**src/rtl/serial_subtractor.sv**
```systemverilog
// Bit-serial two's-complement subtractor: diff = a - b, one bit per clock, LSB first,
// computed as a + ~b + 1 through a single full-adder cell and a carry flip-flop.
module serial_subtractor #(
    parameter int WIDTH = 8
) (
    input  logic             clk,
    input  logic             rst_n,
    input  logic             start,
    input  logic [WIDTH-1:0] a,
    input  logic [WIDTH-1:0] b,
    output logic [WIDTH-1:0] diff,
    output logic             borrow,
    output logic             over_flow,
    output logic             busy,
    output logic             done
);

    localparam int CW = (WIDTH > 1) ? $clog2(WIDTH) : 1;

    typedef enum logic [1:0] {IDLE, RUN, DONE} state_t;

    state_t           state_q, state_d;
    logic [WIDTH-1:0] a_q, a_d, b_q, b_d;
    logic [WIDTH-2:0] res_q, res_d;
    logic             carry_q, carry_d;
    logic [CW-1:0]    cnt_q, cnt_d;
    logic [WIDTH-1:0] diff_q, diff_d;
    logic             borrow_q, borrow_d;
    logic             ovf_q, ovf_d;

    // Full-adder cell on the current LSBs; the subtrahend bit is inverted here.
    logic             ai, nbi, s, cout;
    logic [WIDTH-1:0] sh;

    always_comb begin
        ai   = a_q[0];
        nbi  = ~b_q[0];
        s    = ai ^ nbi ^ carry_q;
        cout = (ai & nbi) | (carry_q & (ai ^ nbi));
        sh   = {s, res_q};
    end

    always_comb begin
        state_d  = state_q;
        a_d      = a_q;
        b_d      = b_q;
        res_d    = res_q;
        carry_d  = carry_q;
        cnt_d    = cnt_q;
        diff_d   = diff_q;
        borrow_d = borrow_q;
        ovf_d    = ovf_q;
        case (state_q)
            IDLE, DONE: begin
                if (start) begin
                    a_d     = a;
                    b_d     = b;
                    carry_d = 1'b1;
                    cnt_d   = '0;
                    state_d = RUN;
                end else begin
                    state_d = IDLE;
                end
            end
            RUN: begin
                a_d     = a_q >> 1;
                b_d     = b_q >> 1;
                carry_d = cout;
                cnt_d   = cnt_q + CW'(1);
                res_d   = sh[WIDTH-1:1];
                if (cnt_q == CW'(WIDTH - 1)) begin
                    // Last bit: ai/b_q[0] are the operand sign bits, s is the result sign.
                    diff_d   = sh;
                    borrow_d = ~cout;
                    ovf_d    = (ai ^ b_q[0]) & (s ^ ai);
                    state_d  = DONE;
                end
            end
            default: state_d = IDLE;
        endcase
    end

    always_ff @(posedge clk or negedge rst_n) begin
        if (!rst_n) begin
            state_q  <= IDLE;
            a_q      <= '0;
            b_q      <= '0;
            res_q    <= '0;
            carry_q  <= 1'b0;
            cnt_q    <= '0;
            diff_q   <= '0;
            borrow_q <= 1'b0;
            ovf_q    <= 1'b0;
        end else begin
            state_q  <= state_d;
            a_q      <= a_d;
            b_q      <= b_d;
            res_q    <= res_d;
            carry_q  <= carry_d;
            cnt_q    <= cnt_d;
            diff_q   <= diff_d;
            borrow_q <= borrow_d;
            ovf_q    <= ovf_d;
        end
    end

    assign diff      = diff_q;
    assign borrow    = borrow_q;
    assign over_flow = ovf_q;
    assign busy      = (state_q == RUN);
    assign done      = (state_q == DONE);

endmodule

```
**config.mk**
```make
export PLATFORM = ihp-sg13g2
export DESIGN_NAME = serial_subtractor
export DESIGN_NICKNAME = d
export VERILOG_FILES = /design/src/rtl/serial_subtractor.sv
export SDC_FILE = /design/constraint.sdc
export NUM_CORES = 1
export LEC_CHECK = 0
export ABC_AREA = 1
export BUFFER_PORTS_ARGS = -buffer_cell sg13g2_buf_2
export CAP_MARGIN = 25
export CORE_UTILIZATION = 55
export CTS_BUF_LIST = sg13g2_buf_8 sg13g2_buf_16
export DETAILED_ROUTE_END_ITERATION = 10
export PLACE_DENSITY = 0.91
export SYNTH_ARGS = -nofsm -noshare
export SYNTH_HDL_FRONTEND = slang
export SYNTH_SLANG_ARGS = --single-unit
```
**constraint.sdc**
```tcl
create_clock -name clk -period 1.2 [get_ports clk]
set_input_delay 0.24 -clock clk [delete_from_list [all_inputs] [get_ports clk]]
set_output_delay 0.24 -clock clk [all_outputs]
set_load 0.05 [all_outputs]
```
**ihp-sg13g2_excerpts/config.mk**
```make
# From ihp-sg13g2/config.mk (excerpt)
# A value set with ?= is a default, which the design's own settings replace.
export DONT_USE_CELLS += \
sg13g2_lgcp_1 \
sg13g2_sighold \
sg13g2_slgcp_1 \
sg13g2_dfrbp_2
export CORE_MARGIN ?= 17.5
export PLACE_DENSITY ?= 0.65
export MIN_ROUTING_LAYER    ?= Metal2
export MAX_ROUTING_LAYER    ?= Metal5
```
**ihp-sg13g2_excerpts/tech.lef**
```lef
# From ihp-sg13g2/lef/sg13g2_tech.lef (excerpt)
LAYER Metal1
  TYPE ROUTING ;
  DIRECTION HORIZONTAL ;
  PITCH 0.42 ;
  WIDTH 0.16 ;
END Metal1
LAYER Metal2
  TYPE ROUTING ;
  DIRECTION VERTICAL ;
  PITCH 0.48 ;
  WIDTH 0.20 ;
END Metal2
LAYER Metal3
  TYPE ROUTING ;
  DIRECTION HORIZONTAL ;
  PITCH 0.42 ;
  WIDTH 0.20 ;
END Metal3
LAYER Metal4
  TYPE ROUTING ;
  DIRECTION VERTICAL ;
  PITCH 0.48 ;
  WIDTH 0.20 ;
END Metal4
LAYER Metal5
  TYPE ROUTING ;
  DIRECTION HORIZONTAL ;
  PITCH 0.42 ;
  WIDTH 0.20 ;
END Metal5
# From ihp-sg13g2/lef/sg13g2_stdcell.lef (excerpt)
SITE CoreSite
  CLASS CORE ;
  SIZE 0.48 BY 3.78 ;
END CoreSite
```
**ihp-sg13g2_excerpts/setRC.tcl**
```tcl
# From ihp-sg13g2/setRC.tcl (excerpt)
# kohm/um and pF/um, for estimates until the routed wires are extracted.
set_layer_rc -layer Metal2 -resistance 2.53519E-03 -capacitance 1.69121E-04
set_layer_rc -layer Metal3 -resistance 1.54329E-03 -capacitance 1.82832E-04
set_layer_rc -layer Metal4 -resistance 6.31424E-04 -capacitance 1.66454E-04
set_layer_rc -layer Metal5 -resistance 6.84051E-04 -capacitance 8.57431E-05
set_wire_rc -signal -resistance 2.07259E-03 -capacitance 1.73072E-04
set_wire_rc -clock -resistance 2.48603E-03 -capacitance 1.44812E-04
```
**ihp-sg13g2_excerpts/cells.lib**
```liberty
/* An excerpt, not the whole library; the values are those that the flow read. Cells: for some kinds
   of gate, the type with the most instances after synthesis (run 1). Some cells of the worst setup
   path after layout (run 1) are included. Some of that path's arcs have their delay table, with
   only the index points near the path's slews and loads. Where several tables fit an arc's edges,
   the slowest sets its delay; tables that set no delay on this path are left out. Everything else
   is left out. */
/* ihp-sg13g2/lib/sg13g2_stdcell_typ_1p20V_25C.lib */
library (sg13g2_stdcell_typ_1p20V_25C) {
  delay_model : table_lookup;
  capacitive_load_unit (1,pf);
  leakage_power_unit : "1pW";
  time_unit : "1ns";
  voltage_unit : "1V";
  nom_temperature : 25;
  nom_voltage : 1.2;
  operating_conditions (sg13g2_stdcell_typ_1p20V_25C) {
    process : 1;
    temperature : 25;
    voltage : 1.2;
  }
  lu_table_template (TIMING_DELAY_7x7ds1) {
    variable_1 : input_net_transition;
    variable_2 : total_output_net_capacitance;
  }
  cell (sg13g2_buf_1) {
    area : 7.2576;
    pin (X) {
      direction : "output";
      function : "A";
      max_capacitance : 0.3;
      timing () {
        related_pin : "A";
        timing_sense : positive_unate;
        timing_type : combinational;
        cell_rise (TIMING_DELAY_7x7ds1) {
          index_1 ("0.0186, 0.0966, 0.174");
          index_2 ("0.001, 0.0234, 0.039");
          values ( \
            "0.0497009, 0.115315, 0.158891", \
            "0.0829743, 0.149228, 0.192875", \
            "0.103788, 0.170779, 0.214343" \
          );
        }
      }
    }
    pin (A) {
      direction : "input";
      capacitance : 0.00226339;
      rise_capacitance : 0.00229273;
      fall_capacitance : 0.00223405;
    }
  }
  cell (sg13g2_dfrbpq_1) {
    area : 48.9888;
    cell_leakage_power : 510.516;
    pin (Q) {
      direction : "output";
      function : "IQ";
      max_capacitance : 0.3;
      timing () {
        related_pin : "CLK";
        timing_sense : non_unate;
        timing_type : rising_edge;
        cell_fall (TIMING_DELAY_7x7ds1) {
          index_1 ("0.0186, 0.0966");
          index_2 ("0.0234, 0.039, 0.0648");
          values ( \
            "0.209118, 0.243731, 0.300859", \
            "0.246853, 0.281603, 0.338701" \
          );
        }
      }
    }
    pin (CLK) {
      direction : "input";
      capacitance : 0.00276968;
      rise_capacitance : 0.00296935;
      fall_capacitance : 0.00253673;
    }
    pin (D) {
      direction : "input";
      capacitance : 0.00141962;
      rise_capacitance : 0.00140953;
      fall_capacitance : 0.00142972;
    }
    pin (RESET_B) {
      direction : "input";
      capacitance : 0.00508666;
      rise_capacitance : 0.00509659;
      fall_capacitance : 0.00507838;
    }
    ff (IQ,IQN) {
      clear : "RESET_B'";
      clocked_on : "CLK";
      next_state : "D";
    }
  }
  cell (sg13g2_inv_1) {
    area : 5.4432;
    cell_leakage_power : 63.0032;
    pin (Y) {
      direction : "output";
      function : "!(A)";
      max_capacitance : 0.3;
    }
    pin (A) {
      direction : "input";
      capacitance : 0.00286745;
      rise_capacitance : 0.0029192;
      fall_capacitance : 0.00281571;
    }
  }
  cell (sg13g2_nand2_1) {
    area : 7.2576;
    cell_leakage_power : 81.2456;
    pin (Y) {
      direction : "output";
      function : "!(A*B)";
      max_capacitance : 0.3;
      timing () {
        related_pin : "A";
        timing_sense : negative_unate;
        timing_type : combinational;
        cell_fall (TIMING_DELAY_7x7ds1) {
          index_1 ("0.0966, 0.174, 0.3294");
          index_2 ("0.001, 0.0234");
          values ( \
            "0.0529312, 0.165599", \
            "0.0657727, 0.201198", \
            "0.083334, 0.257155" \
          );
        }
      }
    }
    pin (A) {
      direction : "input";
      capacitance : 0.00288593;
      rise_capacitance : 0.00292764;
      fall_capacitance : 0.00284422;
    }
    pin (B) {
      direction : "input";
      capacitance : 0.00297812;
      rise_capacitance : 0.00309603;
      fall_capacitance : 0.0028602;
    }
  }
  cell (sg13g2_nand2_2) {
    area : 10.8864;
    pin (Y) {
      direction : "output";
      function : "!(A*B)";
      max_capacitance : 0.6;
      timing () {
        related_pin : "B";
        timing_sense : negative_unate;
        timing_type : combinational;
        cell_rise (TIMING_DELAY_7x7ds1) {
          index_1 ("0.0966, 0.174, 0.3294");
          index_2 ("0.001, 0.0468, 0.078");
          values ( \
            "0.0487727, 0.133504, 0.17829", \
            "0.0611994, 0.168046, 0.21761", \
            "0.0776601, 0.22231, 0.28416" \
          );
        }
      }
    }
    pin (A) {
      direction : "input";
      capacitance : 0.00559162;
      rise_capacitance : 0.00568422;
      fall_capacitance : 0.00549903;
    }
    pin (B) {
      direction : "input";
      capacitance : 0.00571313;
      rise_capacitance : 0.00595231;
      fall_capacitance : 0.00547395;
    }
  }
  cell (sg13g2_o21ai_1) {
    area : 9.072;
    pin (Y) {
      direction : "output";
      function : "!((A1+A2)*B1)";
      max_capacitance : 0.3;
      timing () {
        related_pin : "B1";
        timing_sense : negative_unate;
        timing_type : combinational;
        when : "(!A1 * A2)";
        cell_rise (TIMING_DELAY_7x7ds1) {
          index_1 ("0.0186, 0.0966");
          index_2 ("0.001, 0.0234");
          values ( \
            "0.0262113, 0.103863", \
            "0.049992, 0.147256" \
          );
        }
      }
    }
    pin (A1) {
      direction : "input";
      capacitance : 0.00337155;
      rise_capacitance : 0.00346418;
      fall_capacitance : 0.00327892;
    }
    pin (A2) {
      direction : "input";
      capacitance : 0.0033406;
      rise_capacitance : 0.00352754;
      fall_capacitance : 0.00315366;
    }
    pin (B1) {
      direction : "input";
      capacitance : 0.00320963;
      rise_capacitance : 0.00329962;
      fall_capacitance : 0.00311964;
    }
  }
}
```
Yosys cells after proc, flatten, opt, wreduce, memory -nomap -nowiden
Cells that the tools add are included.
Widths: inputs -> output; s select.
Word-level totals
  register bits after elaboration: 39
  input bits: 19
  output and inout port bits: 12
  word-level logic and storage cells: 41
Cells by class
  add/subtract/negate cells: 1
  eq/ne operators: 5
  reductions and logical operators: 5
  muxes and demuxes: 11
  bitwise operators: 10
Operators with widths (count)
  $pmux 8 s2: 2
  $mux 8: 2
  $pmux 3 s2: 1
  $pmux 2 s2: 1
  $reduce_and 2->1: 2
  $xor 1x1->1: 4
  $add 3x1->3 const B: 1
  $and 1x1->1: 3
  $eq 3x3->1 const B: 1
  $mux 3: 1
  $eq 2x1->1 const B: 1
  $eq 2x2->1 const B: 1
  $logic_not 2->1: 1
  $mux 1: 2
  $mux 2: 1
  $ne 2x1->1 const B: 1
  $ne 2x2->1 const B: 1
  $not 1->1: 2
  $pmux 1 s2: 1
  $reduce_bool 2->1: 1
  $reduce_or 2->1: 1
  $or 1x1->1: 1

Longest topological paths before layout
Gate-level depths: netlist (run 1).
  depth in word-level cells: 5
  depth in mapped cells: 7
  depth with buffers taken out: 6

Worst setup path after synthesis (run 1)
No wires, ideal clock.
  path type: register to register
  start point: reg state_q[0]
  end point: reg cnt_q[2]
  setup time: 0.128 ns
  period minus slack after synthesis: 0.911 ns
  arrival: 0.783 ns
  stages on the path, launching flop included: 6
  path buffers: 1
  data required time: 1.072 ns
  setup slack: 0.289 ns
  cell sequence: dfrbpq_1 inv_2 nor2_2 buf_2 nand2_1 a22oi_1
Between the ends
  elaborated cells on any way between the ends: 8
  classes of those cells: 3 x eq/ne; 1 x mux; 4 x reduce/logical
RTL lines
  start: declaration: RTL line 22  | state_t state_q, state_d;
  start signal: assignment: RTL line 95  | state_q <= state_d;
  $eq 2x1->1 *
  via busy: RTL line 14  | output logic busy,
  $reduce_bool 2->1 (no source line)
  $reduce_and 2->1 (no source line)
  end signal: assignment: RTL line 100  | cnt_q <= cnt_d;
  end: declaration: RTL line 26  | logic [CW-1:0] cnt_q, cnt_d;
The timed path passes the listed nets; every way through them passes the cells marked *.
A chain may end at the register's enable or synchronous reset.

Worst setup path in the final report (run 1)
  start point: reg state_q[0]
  end point: reg res_q[4]
Between the ends
  longest elaborated chain between the ends: 1
RTL lines
  $eq 2x1->1: RTL line 53  | case (state_q)
  end signal: assignment: RTL line 98  | res_q <= res_d;
  end: declaration: RTL line 24  | logic [WIDTH-2:0] res_q, res_d;
Every way passes these cells.

Use of the excerpt's cells after synthesis (run 1)
Instances and area
  nand2_1: count 40, area 290.3 um^2
  dfrbpq_1: count 39, area 1910.6 um^2
  inv_1: count 27, area 147.0 um^2
  o21ai_1: count 23, area 208.7 um^2
  buf_1: count 2, area 14.5 um^2
  nand2_2: count 1, area 10.9 um^2
  other types (13): count 68, area 640.4 um^2
  total: count 200, area 3222.3 um^2

Cell delays on the worst setup path of the routed design (run 1)
Extracted parasitics: loads include the wires, and delays are computed at the effective capacitance, not at the whole load.
Launch
  path type: register to register
  clock arrival at the launching flip-flop: 0.1634 ns
Arc by arc
  dfrbpq_1: pins CLK -> Q, transitions rise -> fall, wire delay to the input 0.0000 ns, input transition 0.0258 ns, output load 0.0396 pF, arc delay 0.2483 ns, arrival at the output 0.4118 ns
  nand2_2: pins B -> Y, transitions fall -> rise, wire delay to the input 0.0002 ns, input transition 0.1263 ns, output load 0.0126 pF, arc delay 0.0772 ns, arrival at the output 0.4891 ns
  buf_1: pins A -> X, transitions rise -> rise, wire delay to the input 0.0002 ns, input transition 0.0561 ns, output load 0.0222 pF, arc delay 0.1280 ns, arrival at the output 0.6173 ns
  buf_1: pins A -> X, transitions rise -> rise, wire delay to the input 0.0001 ns, input transition 0.0977 ns, output load 0.0339 pF, arc delay 0.1785 ns, arrival at the output 0.7958 ns
  buf_1: pins A -> X, transitions rise -> rise, wire delay to the input 0.0006 ns, input transition 0.1438 ns, output load 0.0362 pF, arc delay 0.1976 ns, arrival at the output 0.9940 ns
  nand2_1: pins A -> Y, transitions rise -> fall, wire delay to the input 0.0008 ns, input transition 0.1532 ns, output load 0.0047 pF, arc delay 0.0838 ns, arrival at the output 1.0786 ns
  o21ai_1: pins B1 -> Y, transitions fall -> rise, wire delay to the input 0.0000 ns, input transition 0.0606 ns, output load 0.0017 pF, arc delay 0.0418 ns, arrival at the output 1.1204 ns
End of the path
  arrival: 1.1204 ns
  data required time: 1.2356 ns
  setup slack: 0.1152 ns

==> results of run 1 <==
## synth_stat cells
cell type	count	area share
dfrbpq_1	39	0.59
inv_1	27	0.046
nand2_1	40	0.090
buf_1	2	0.0045
nor2_2	2	0.0068
a21oi_1	7	0.020
nand3_1	13	0.037
xnor2_1	1	0.0045
buf_8	2	0.015
nand2_2	1	0.0034
inv_8	1	0.0056
inv_2	1	0.0023
buf_2	3	0.0084
o21ai_1	23	0.065
xor2_1	1	0.0045
nor3_1	6	0.017
nand2b_1	12	0.034
nor2_1	17	0.038
a22oi_1	2	0.0067
## timing repair
action                                  CTS  global route
hold endpoints to repair                  0             0
hold buffers                              0             0
endpoints found under the setup margin    0             2
gates resized for setup                   0             0
setup buffers                             0             3
## worst min-delay path: stages
cell     delay, ns
buf_2         0.06
nand2_1       0.04
o21ai_1       0.04
## layout make-up
cell class              count  area [µm²]
multi-input cells         125        1050
clock buffers               9         212
flip-flops and latches     39        1910
repair buffers             53         443
fillers                   260        1650
clock inverters             1        5.44
inverters                  29         172
## logic make-up after synthesis
| family | share of synthesized area |
|---|---|
| simple gates | 0.226 |
| compound gates | 0.0912 |
| xor+xnor | 0.00901 |
| buf+inv | 0.0811 |
| flops | 0.593 |
## per-stage QoR
stage | cell area, µm² | total power [mW] | util
6_report | 3790 | 5.44 | 0.697
3_5_place_dp | 3550 | 4.54 | 0.653
5_1_grt | 3790 | 5.77 | 0.697
3_3_place_gp | 3550 | 4.45 | 0.653
2_1_floorplan | 3220 | 4.09 | -
4_1_cts | 3770 | 5.43 | 0.693
## layer usage
layer / wire length, µm / part of all wire / up-vias / global-route usage
Metal5: 0 / 0 / - / 0
Metal4: 136 / 0.025 / 0 / 0
Metal3: 2140 / 0.39 / 25 / 0.0923
Metal2: 3150 / 0.58 / 625 / 0.171
Metal1: - / - / 777 / -
## power breakdown
part           switching (mW)  internal, mW
sequential              0.210          2.63
combinational            1.14         0.591
clock                   0.316         0.552
## cells in the final DEF (no fill, tap or decap), drive strengths merged
master / netlist / final
nor3: 6 / 6
nor2: 19 / 19
buf: 7 / 62
a22oi: 2 / 2
nand2: 41 / 41
xor2: 1 / 1
o21ai: 23 / 23
inv: 29 / 30
a21oi: 7 / 7
dfrbpq: 39 / 39
nand2b: 12 / 12
xnor2: 1 / 1
nand3: 13 / 13
## state kept, by name, indices dropped and copies added (netlist names)
signal     flops
state_q        2
res_q          7
carry_q        1
borrow         1
a_q            8
cnt_q          3
diff           8
over_flow      1
b_q            8
## worst min-delay path by stage
stage	end	slack (ns)	cells after the start
after floorplan	res_q[1]$_DFFE_PN0P_	0.27	2
after global placement	res_q[1]$_DFFE_PN0P_	0.28	2
after detailed placement	res_q[1]$_DFFE_PN0P_	0.28	2
after CTS	a_q[7]$_DFFE_PN0P_	0.23	3
after global routing	a_q[7]$_DFFE_PN0P_	0.25	3
final	a_q[7]$_DFFE_PN0P_	0.24	3
==> impl_metrics.tcl, run 1 <==
set metrics [dict create \
    grt_pass1_vias 1492 \
    whs_ns 0.242 \
    setup_viol 0 \
    grt_max_degree 9 \
    ys_warn_count 1 \
    rr_worst_depth 6 \
    cts.sinks 39 \
    grt_pass1_wl_um 8700 \
    routed_wirelength_um 5420 \
    tapCellCount 0 \
    avgSynthCellArea_um2 16.1 \
    fp.dieW_um 112 \
    antenna_cells 0 \
    worst_ir_drop_vdd_mv 10.7 \
    place_ws_ns 0.0754 \
    path_clk_slew_ns 0.03 \
    root_buffer "buf_8" \
    synth_fp_nets 219 \
    crit_path_start_kind "register" \
    worstPathCellList "nand2_2 > buf_1 > buf_1 > buf_1 > nand2_1 > o21ai_1" \
    final_cells 256 \
    cts_max_path_buffers 2 \
    firstDrtPassIters 4 \
    numPlacedInstances 243 \
    critPathKind "register to register" \
    crit_fanout 8 \
    io_pins 31 \
    crit_cells 6 \
    dieArea_um2 12400 \
    critPathBufInv 3 \
    leakage_nw 129 \
    fin_ws_ns 0.115 \
    ant_nets 0 \
    fin_crit_sh 0.904 \
    hold_path.class "input pin to register" \
    ys_seq_area_frac 0.593 \
    maxCapViolCount 0 \
    worstHoldStart "a[7]" \
    rsz0062_at_grt "false" \
    post-route-min-period_ns 1.08 \
    gp_congestion 0.469 \
    setup_tns_ns 0 \
    finalHoldViolCount 0 \
    rows 19 \
    wl_per_cell_um 21.2 \
    cts_tree "built" \
    antenna_found_initial 0 \
    drv_fanout 0 \
    tightest_slew_ns 0.290 \
    initial_core_util 0.592 \
    port_buffers 30 \
    r2r-start "state_q[0]$_DFFE_PN0P_" \
    drive_gt1_frac 0.180 \
    worstSetupEndpoint "res_q[4]$_DFFE_PN0P_" \
    grt_overflow 0 \
    max_slew_margin 0.885 \
    power_density_nw_per_um2 1430 \
    reg2reg_slack_ns 0.12 \
    fmax_ghz 0.922 \
    status "complete, no violations" \
    critPathCaptureType "register" \
    num_vias 1427 \
    routed_via_density 5.57 \
    area_growth_pct 17.7 \
    track_usage 0.0632 \
    place_hpwl_um 4030 \
    path_delay_family "buffers and inverters" \
    maxSlewViolCount 0 \
    worstSetupStartpoint "state_q[0]$_DFFE_PN0P_" \
    crit_arrival_ns 1.12 \
    syn_area_um2 3220 \
    core_um2 5450 \
    clk_latency_ns 0.16 \
    cts_buffers 9 \
    required_ns 1.24 \
    cp_slowest_stage_delay_ns 0.25 \
    crit_top_cell "buf_1" \
    drc_errors 0 \
    nNetsFinal 276 \
    drt_first_iter_violations 57 \
    die_y_um 112 \
    crit_slowest_cell "dfrbpq_1" \
    r2r_end "res_q[4]$_DFFE_PN0P_" \
    skew_ns 0.00222 \
    ys_types 19 \
    cts_max_level 3 \
    ys_ff_latch 39 \
    synthCells 200 \
]
(Power assumes the default switching activity.)
==> run 2: changes to the inputs <==
--- a/config.mk
+++ b/config.mk
@@ -5,13 +5,12 @@
 export SDC_FILE = /design/constraint.sdc
 export NUM_CORES = 1
 export LEC_CHECK = 0
-export ABC_AREA = 1
 export BUFFER_PORTS_ARGS = -buffer_cell sg13g2_buf_2
 export CAP_MARGIN = 25
 export CORE_UTILIZATION = 55
 export CTS_BUF_LIST = sg13g2_buf_8 sg13g2_buf_16
 export DETAILED_ROUTE_END_ITERATION = 10
-export PLACE_DENSITY = 0.91
+export PLACE_DENSITY = 0.92
 export SYNTH_ARGS = -nofsm -noshare
 export SYNTH_HDL_FRONTEND = slang
 export SYNTH_SLANG_ARGS = --single-unit
==> impl_metrics.tcl, run 2 <==
set metrics [dict create \
    cts_max_path_buffers 2 \
    mostFrequentLayoutCell "mux2_1" \
    hold_path.class "input pin to register" \
    ys_warn_count 1 \
    status "complete, no violations" \
    ctsHoldBuffers 0 \
    required_ns 1.25 \
    synth_area_leaders "dfrbpq_1 (61%), mux2_1 (25%), a21oi_1 (2.0%), o21ai_1 (2.0%), buf_8 (1.5%)" \
    routed_via_density 5.93 \
    crit_arrival_ns 1.10 \
    drv_fanout 0 \
    rows 19 \
    tapCellCount 0 \
    fillers 253 \
    cts_buffers 9 \
    ys.flop_type "dfrbpq_1" \
    ys_seq_area_frac 0.609 \
    cts_resized 0 \
    cts_max_level 3 \
    pwr-share-seq 0.538 \
    core_um2 5380 \
    root_buffer "buf_8" \
    ant_nets 0 \
    final_cell_mix "mux2_1 (44), dfrbpq_1 (39), buf_2 (35)" \
    critPathCaptureType "register" \
    ys_top_cells_by_count "mux2_1 (44), dfrbpq_1 (39), a21oi_1 (7), o21ai_1 (7)" \
    area_growth_pct 17.1 \
    fin_crit_sh 0.875 \
    grt_overflow 0 \
    p_clk_frac 0.168 \
    setup_viol 0 \
    synthCells 125 \
    multi_input_area_um2 1120 \
    rsz0062_at_grt "false" \
    gp_congestion 0.487 \
    drt_first_iter_violations 121 \
    power_frac_comb 0.294 \
    grt_pass1_wl_um 7420 \
    p_int_mw 3.89 \
    nNetsFinal 194 \
    io_pins 31 \
    clk_latency_ns 0.17 \
    syn_area_um2 3140 \
    p_switching_mw 1.28 \
    dieArea_um2 12200 \
    critPathKind "register to register" \
    tightest_slew_ns 0.216 \
    setup_tns_ns 0 \
    drc_errors 0 \
    cts_tree "built" \
    skew_ns 0.00175 \
    synth_top_area_cell "dfrbpq_1" \
    path_clk_slew_ns 0.03 \
    synth.top_cell.area_share 0.609 \
    crit_path_start_kind "register" \
    routed_wirelength_um 4570 \
    switching_share 0.248 \
    ys_types 21 \
    track_usage 0.0565 \
    die_y_um 111 \
    seq_area_um2 1910 \
    avgSynthCellArea_um2 25.1 \
    place_hpwl_um 3570 \
    ys_ff_latch 39 \
    antenna_found_initial 0 \
    post-route-min-period_ns 1.05 \
    hold_path_depth 3 \
    antenna_cells 0 \
    leakage_nw 132 \
    worst_ir_drop_vdd_mv 9.43 \
    maxSlewViolCount 0 \
    port_buffers 30 \
    drive_gt1_frac 0.270 \
    whs_ns 0.255 \
    fmax_ghz 0.952 \
    synth_most_common_cell "mux2_1" \
    cts_setup_buffers 0 \
    finalHoldViolCount 0 \
    max_slew_margin 0.914 \
    cts.sinks 39 \
    rr_worst_depth 4 \
    crit_fanout 7 \
    num_vias 1031 \
    synth_fp_nets 144 \
    place_ws_ns 0.152 \
    wl_per_cell_um 26.3 \
    maxCapViolCount 0 \
    initial_core_util 0.583 \
    power_density_nw_per_um2 1410 \
    firstDrtPassIters 4 \
    grt_pass1_vias 1151 \
    fp.dieW_um 111 \
    fin_ws_ns 0.150 \
    grt_max_degree 9 \
]
run 2: changes by cell type in the layout (fill, tap and decap cells not counted), sizes merged, moves of 3 or more:
cell    change
buf         -8
nor3        -5
inv        -26
nand3      -10
mux2       +44
o21ai      -16
nor2b       +3
nor2       -19
nand2b      -8
nand2      -39
run 2: worst max-delay path, stage by stage, from the launching register on:
cell and delay, ns:
dfrbpq_1 0.23, and3_1 0.18, and2_1 0.20, buf_2 0.16
mux2_1 0.17
run 2: cell families after synthesis:
group	share of synthesized area
simple gates	0.0532
compound gates	0.0405
mux	0.254
buf+inv	0.0335
flops	0.609
xor+xnor	0.00925
run 2: layout make-up:
| class | count | share of cell area |
|---|---|---|
| sequential | 39 | 0.520 |
| multi-input combinational | 77 | 0.305 |
| timing repair buffer | 45 | 0.111 |
| clock buffer | 9 | 0.0578 |
| inverter | 3 | 0.00494 |
| clock inverter | 1 | 0.00148 |
run 2: metrics by stage:
stage,cell area (µm²),power (mW),cells,util
4_1_cts,3670,5.20,174,0.683
5_1_grt,3670,5.41,174,0.683
2_1_floorplan,3140,3.96,125,-
3_5_place_dp,3460,4.32,164,0.643
6_report,3670,5.17,174,0.683
3_3_place_gp,3460,4.25,164,0.643
run 2: path summary, 6_finish.rpt:
check / start / end / slack (ns)
max: cnt_q[0]$_DFFE_PN0P_ / over_flow$_DFFE_PN0P_ / 0.15
min: a[7] / a_q[7]$_DFFE_PN0P_ / 0.25
max reg2reg: cnt_q[0]$_DFFE_PN0P_ / over_flow$_DFFE_PN0P_ / 0.15
min reg2reg: diff[7]$_DFFE_PN0P_ / diff[7]$_DFFE_PN0P_ / 0.29
max in group asynchronous: rst_n / diff[3]$_DFFE_PN0P_ / 0.59
min in group asynchronous: rst_n / a_q[7]$_DFFE_PN0P_ / 0.32
run 2: power by group through the flow:
| stage | clock, mW | sequential [mW] | combinational, mW |
|---|---|---|---|
| final | 0.868 | 2.78 | 1.52 |
| after global routing | 0.934 | 2.83 | 1.64 |
| after CTS | 0.887 | 2.79 | 1.53 |
| after detailed placement | 0 | 2.80 | 1.53 |
| after global placement | 0 | 2.77 | 1.48 |
| after floorplan | 0 | 2.96 | 1.00 |
run 2: routing by layer:
layer   up-vias  share of wire  global-route usage  routed length [µm]
Metal4        0          0.014                   0                  63
Metal2      449           0.56               0.151                2580
Metal1      575              -                   -                   -
Metal3        7           0.42              0.0837                1930
Metal5        -              0                   0                   0
==> run 3: changes to the inputs <==
==> config.mk (replaced) <==
export PLATFORM = ihp-sg13g2
export DESIGN_NAME = serial_subtractor
export DESIGN_NICKNAME = d
export VERILOG_FILES = /design/src/rtl/serial_subtractor.sv
export SDC_FILE = /design/constraint.sdc
export NUM_CORES = 1
export LEC_CHECK = 0
export CAP_MARGIN = 25
export CORE_UTILIZATION = 60
export DETAILED_ROUTE_END_ITERATION = 10
export DONT_BUFFER_PORTS = 1
export PLACE_DENSITY = 0.91
export SYNTH_ARGS = -nofsm -noshare
export SYNTH_HDL_FRONTEND = slang
export SYNTH_SLANG_ARGS = --single-unit
==> impl_metrics.tcl, run 3 (synthesized netlist as in run 2, its figures left out) <==
set metrics [dict create \
    status "complete, no violations" \
    path_clk_slew_ns 0.04 \
    place_ws_ns 0.180 \
    setup_tns_ns 0 \
    cts_resized 0 \
    cp_slowest_stage_delay_ns 0.25 \
    crit_fanout 8 \
    multi_input_area_um2 1120 \
    seq_area_um2 1910 \
    cts_buffers 9 \
    rows 18 \
    initial_core_util 0.640 \
    cts_setup_buffers 0 \
    crit_arrival_ns 1.12 \
    rsz0062_at_grt "false" \
    tightest_slew_ns 0.249 \
    root_buffer "buf_4" \
    leakage_nw 123 \
    drt_first_iter_violations 40 \
    max_slew_margin 0.901 \
    fp.dieW_um 107 \
    num_vias 909 \
    critPathKind "register to register" \
    gp_congestion 0.484 \
    nNetsFinal 159 \
    required_ns 1.30 \
    worst_ir_drop_vdd_mv 15.4 \
    fin_ws_ns 0.179 \
    setup_viol 0 \
    mostFrequentLayoutCell "mux2_1" \
    tapCellCount 0 \
    dieArea_um2 11500 \
    antenna_found_initial 0 \
    skew_ns 0.00348 \
    port_buffers 0 \
    fillers 212 \
    maxSlewViolCount 0 \
    drc_errors 0 \
    die_y_um 107 \
    area_growth_pct 4.05 \
    post-route-min-period_ns 1.02 \
    wl_per_cell_um 29.6 \
    ant_nets 0 \
    worstPathCellList "nand2b_2 > buf_1 > buf_1 > mux2_1" \
    clk_latency_ns 0.22 \
    finalHoldViolCount 0 \
    track_usage 0.0565 \
    power_density_nw_per_um2 1430 \
    grt_overflow 0 \
    fin_crit_sh 0.851 \
    maxCapViolCount 0 \
    cts_tree "built" \
    drv_fanout 0 \
    crit_slowest_cell "buf_1" \
    fmax_ghz 0.980 \
    crit_top_cell "buf_1" \
    worstSetupStartpoint "state_q[1]$_DFFE_PN0P_" \
    drive_gt1_frac 0.101 \
    grt_pass1_wl_um 6840 \
    core_um2 4900 \
    antenna_cells 0 \
    cts_max_path_buffers 2 \
    crit_path_start_kind "register" \
    io_pins 31 \
    grt_max_degree 40 \
    hold_path.class "input pin to asynchronous set/reset pin" \
    grt_pass1_vias 1026 \
    r2r-start "state_q[1]$_DFFE_PN0P_" \
    routed_via_density 6.54 \
    ctsHoldBuffers 0 \
    routed_wirelength_um 4110 \
    place_hpwl_um 3090 \
    cts_max_level 3 \
    firstDrtPassIters 4 \
    cts.sinks 39 \
    final_cell_mix "mux2_1 (44), dfrbpq_1 (39), buf_4 (9)" \
    critPathCaptureType "register" \
]
[run 3: path summary, 6_finish.rpt]
| check | to | slack (ns) | cells past startpoint |
|---|---|---|---|
| setup / recovery | a_q[2]$_DFFE_PN0P_ | 0.18 | 4 |
| hold / removal | a_q[6]$_DFFE_PN0P_ | 0.12 | 0 |
| setup reg to reg | a_q[2]$_DFFE_PN0P_ | 0.18 | 4 |
| hold reg to reg | a_q[7]$_DFFE_PN0P_ | 0.29 | 2 |
| max in group asynchronous | diff[3]$_DFFE_PN0P_ | 1.05 | 0 |
| min in group clk | a_q[7]$_DFFE_PN0P_ | 0.13 | 2 |
[run 3: layout make-up]
class	instances	share of cell area
inverters	3	0.00556
flip-flops and latches	39	0.585
repair buffers	10	0.0239
clock inverters	1	0.00167
clock buffers	9	0.0400
multi-input cells	77	0.344
[run 3: worst max-delay path: cells and delay by family (launching register included)]
kind / cells / cell delay [ns]
buf+inv: 2 / 0.41
simple gates: 1 / 0.09
flops: 1 / 0.18
mux: 1 / 0.21
[run 3: through the flow]
stage | power (mW) | util | cells | cell area [µm²] | hold slack (ns)
after CTS | 4.72 | 0.666 | 139 | 3260 | 0.120
after detailed placement | 4.18 | 0.639 | 129 | 3130 | 0.285
after global placement | 4.11 | 0.639 | 129 | 3130 | 0.280
after global routing | 4.92 | 0.666 | 139 | 3260 | 0.0972
after floorplan | 3.96 | - | 125 | 3140 | 0.266
final | 4.68 | 0.666 | 139 | 3260 | 0.117
[run 3: where the power goes]
| part | internal, mW | switching (mW) |
|---|---|---|
| sequential | 2.54 | 0.479 |
| clock | 0.277 | 0.265 |
| combinational | 0.685 | 0.429 |
[run 3: metal layers]
layer   wire [µm]  global-route usage  vias to the layer above
Metal5          0                   0                        -
Metal4         31                   0                        0
Metal3       1820              0.0905                        3
Metal2       2260               0.141                      401
Metal1          -                   -                      505
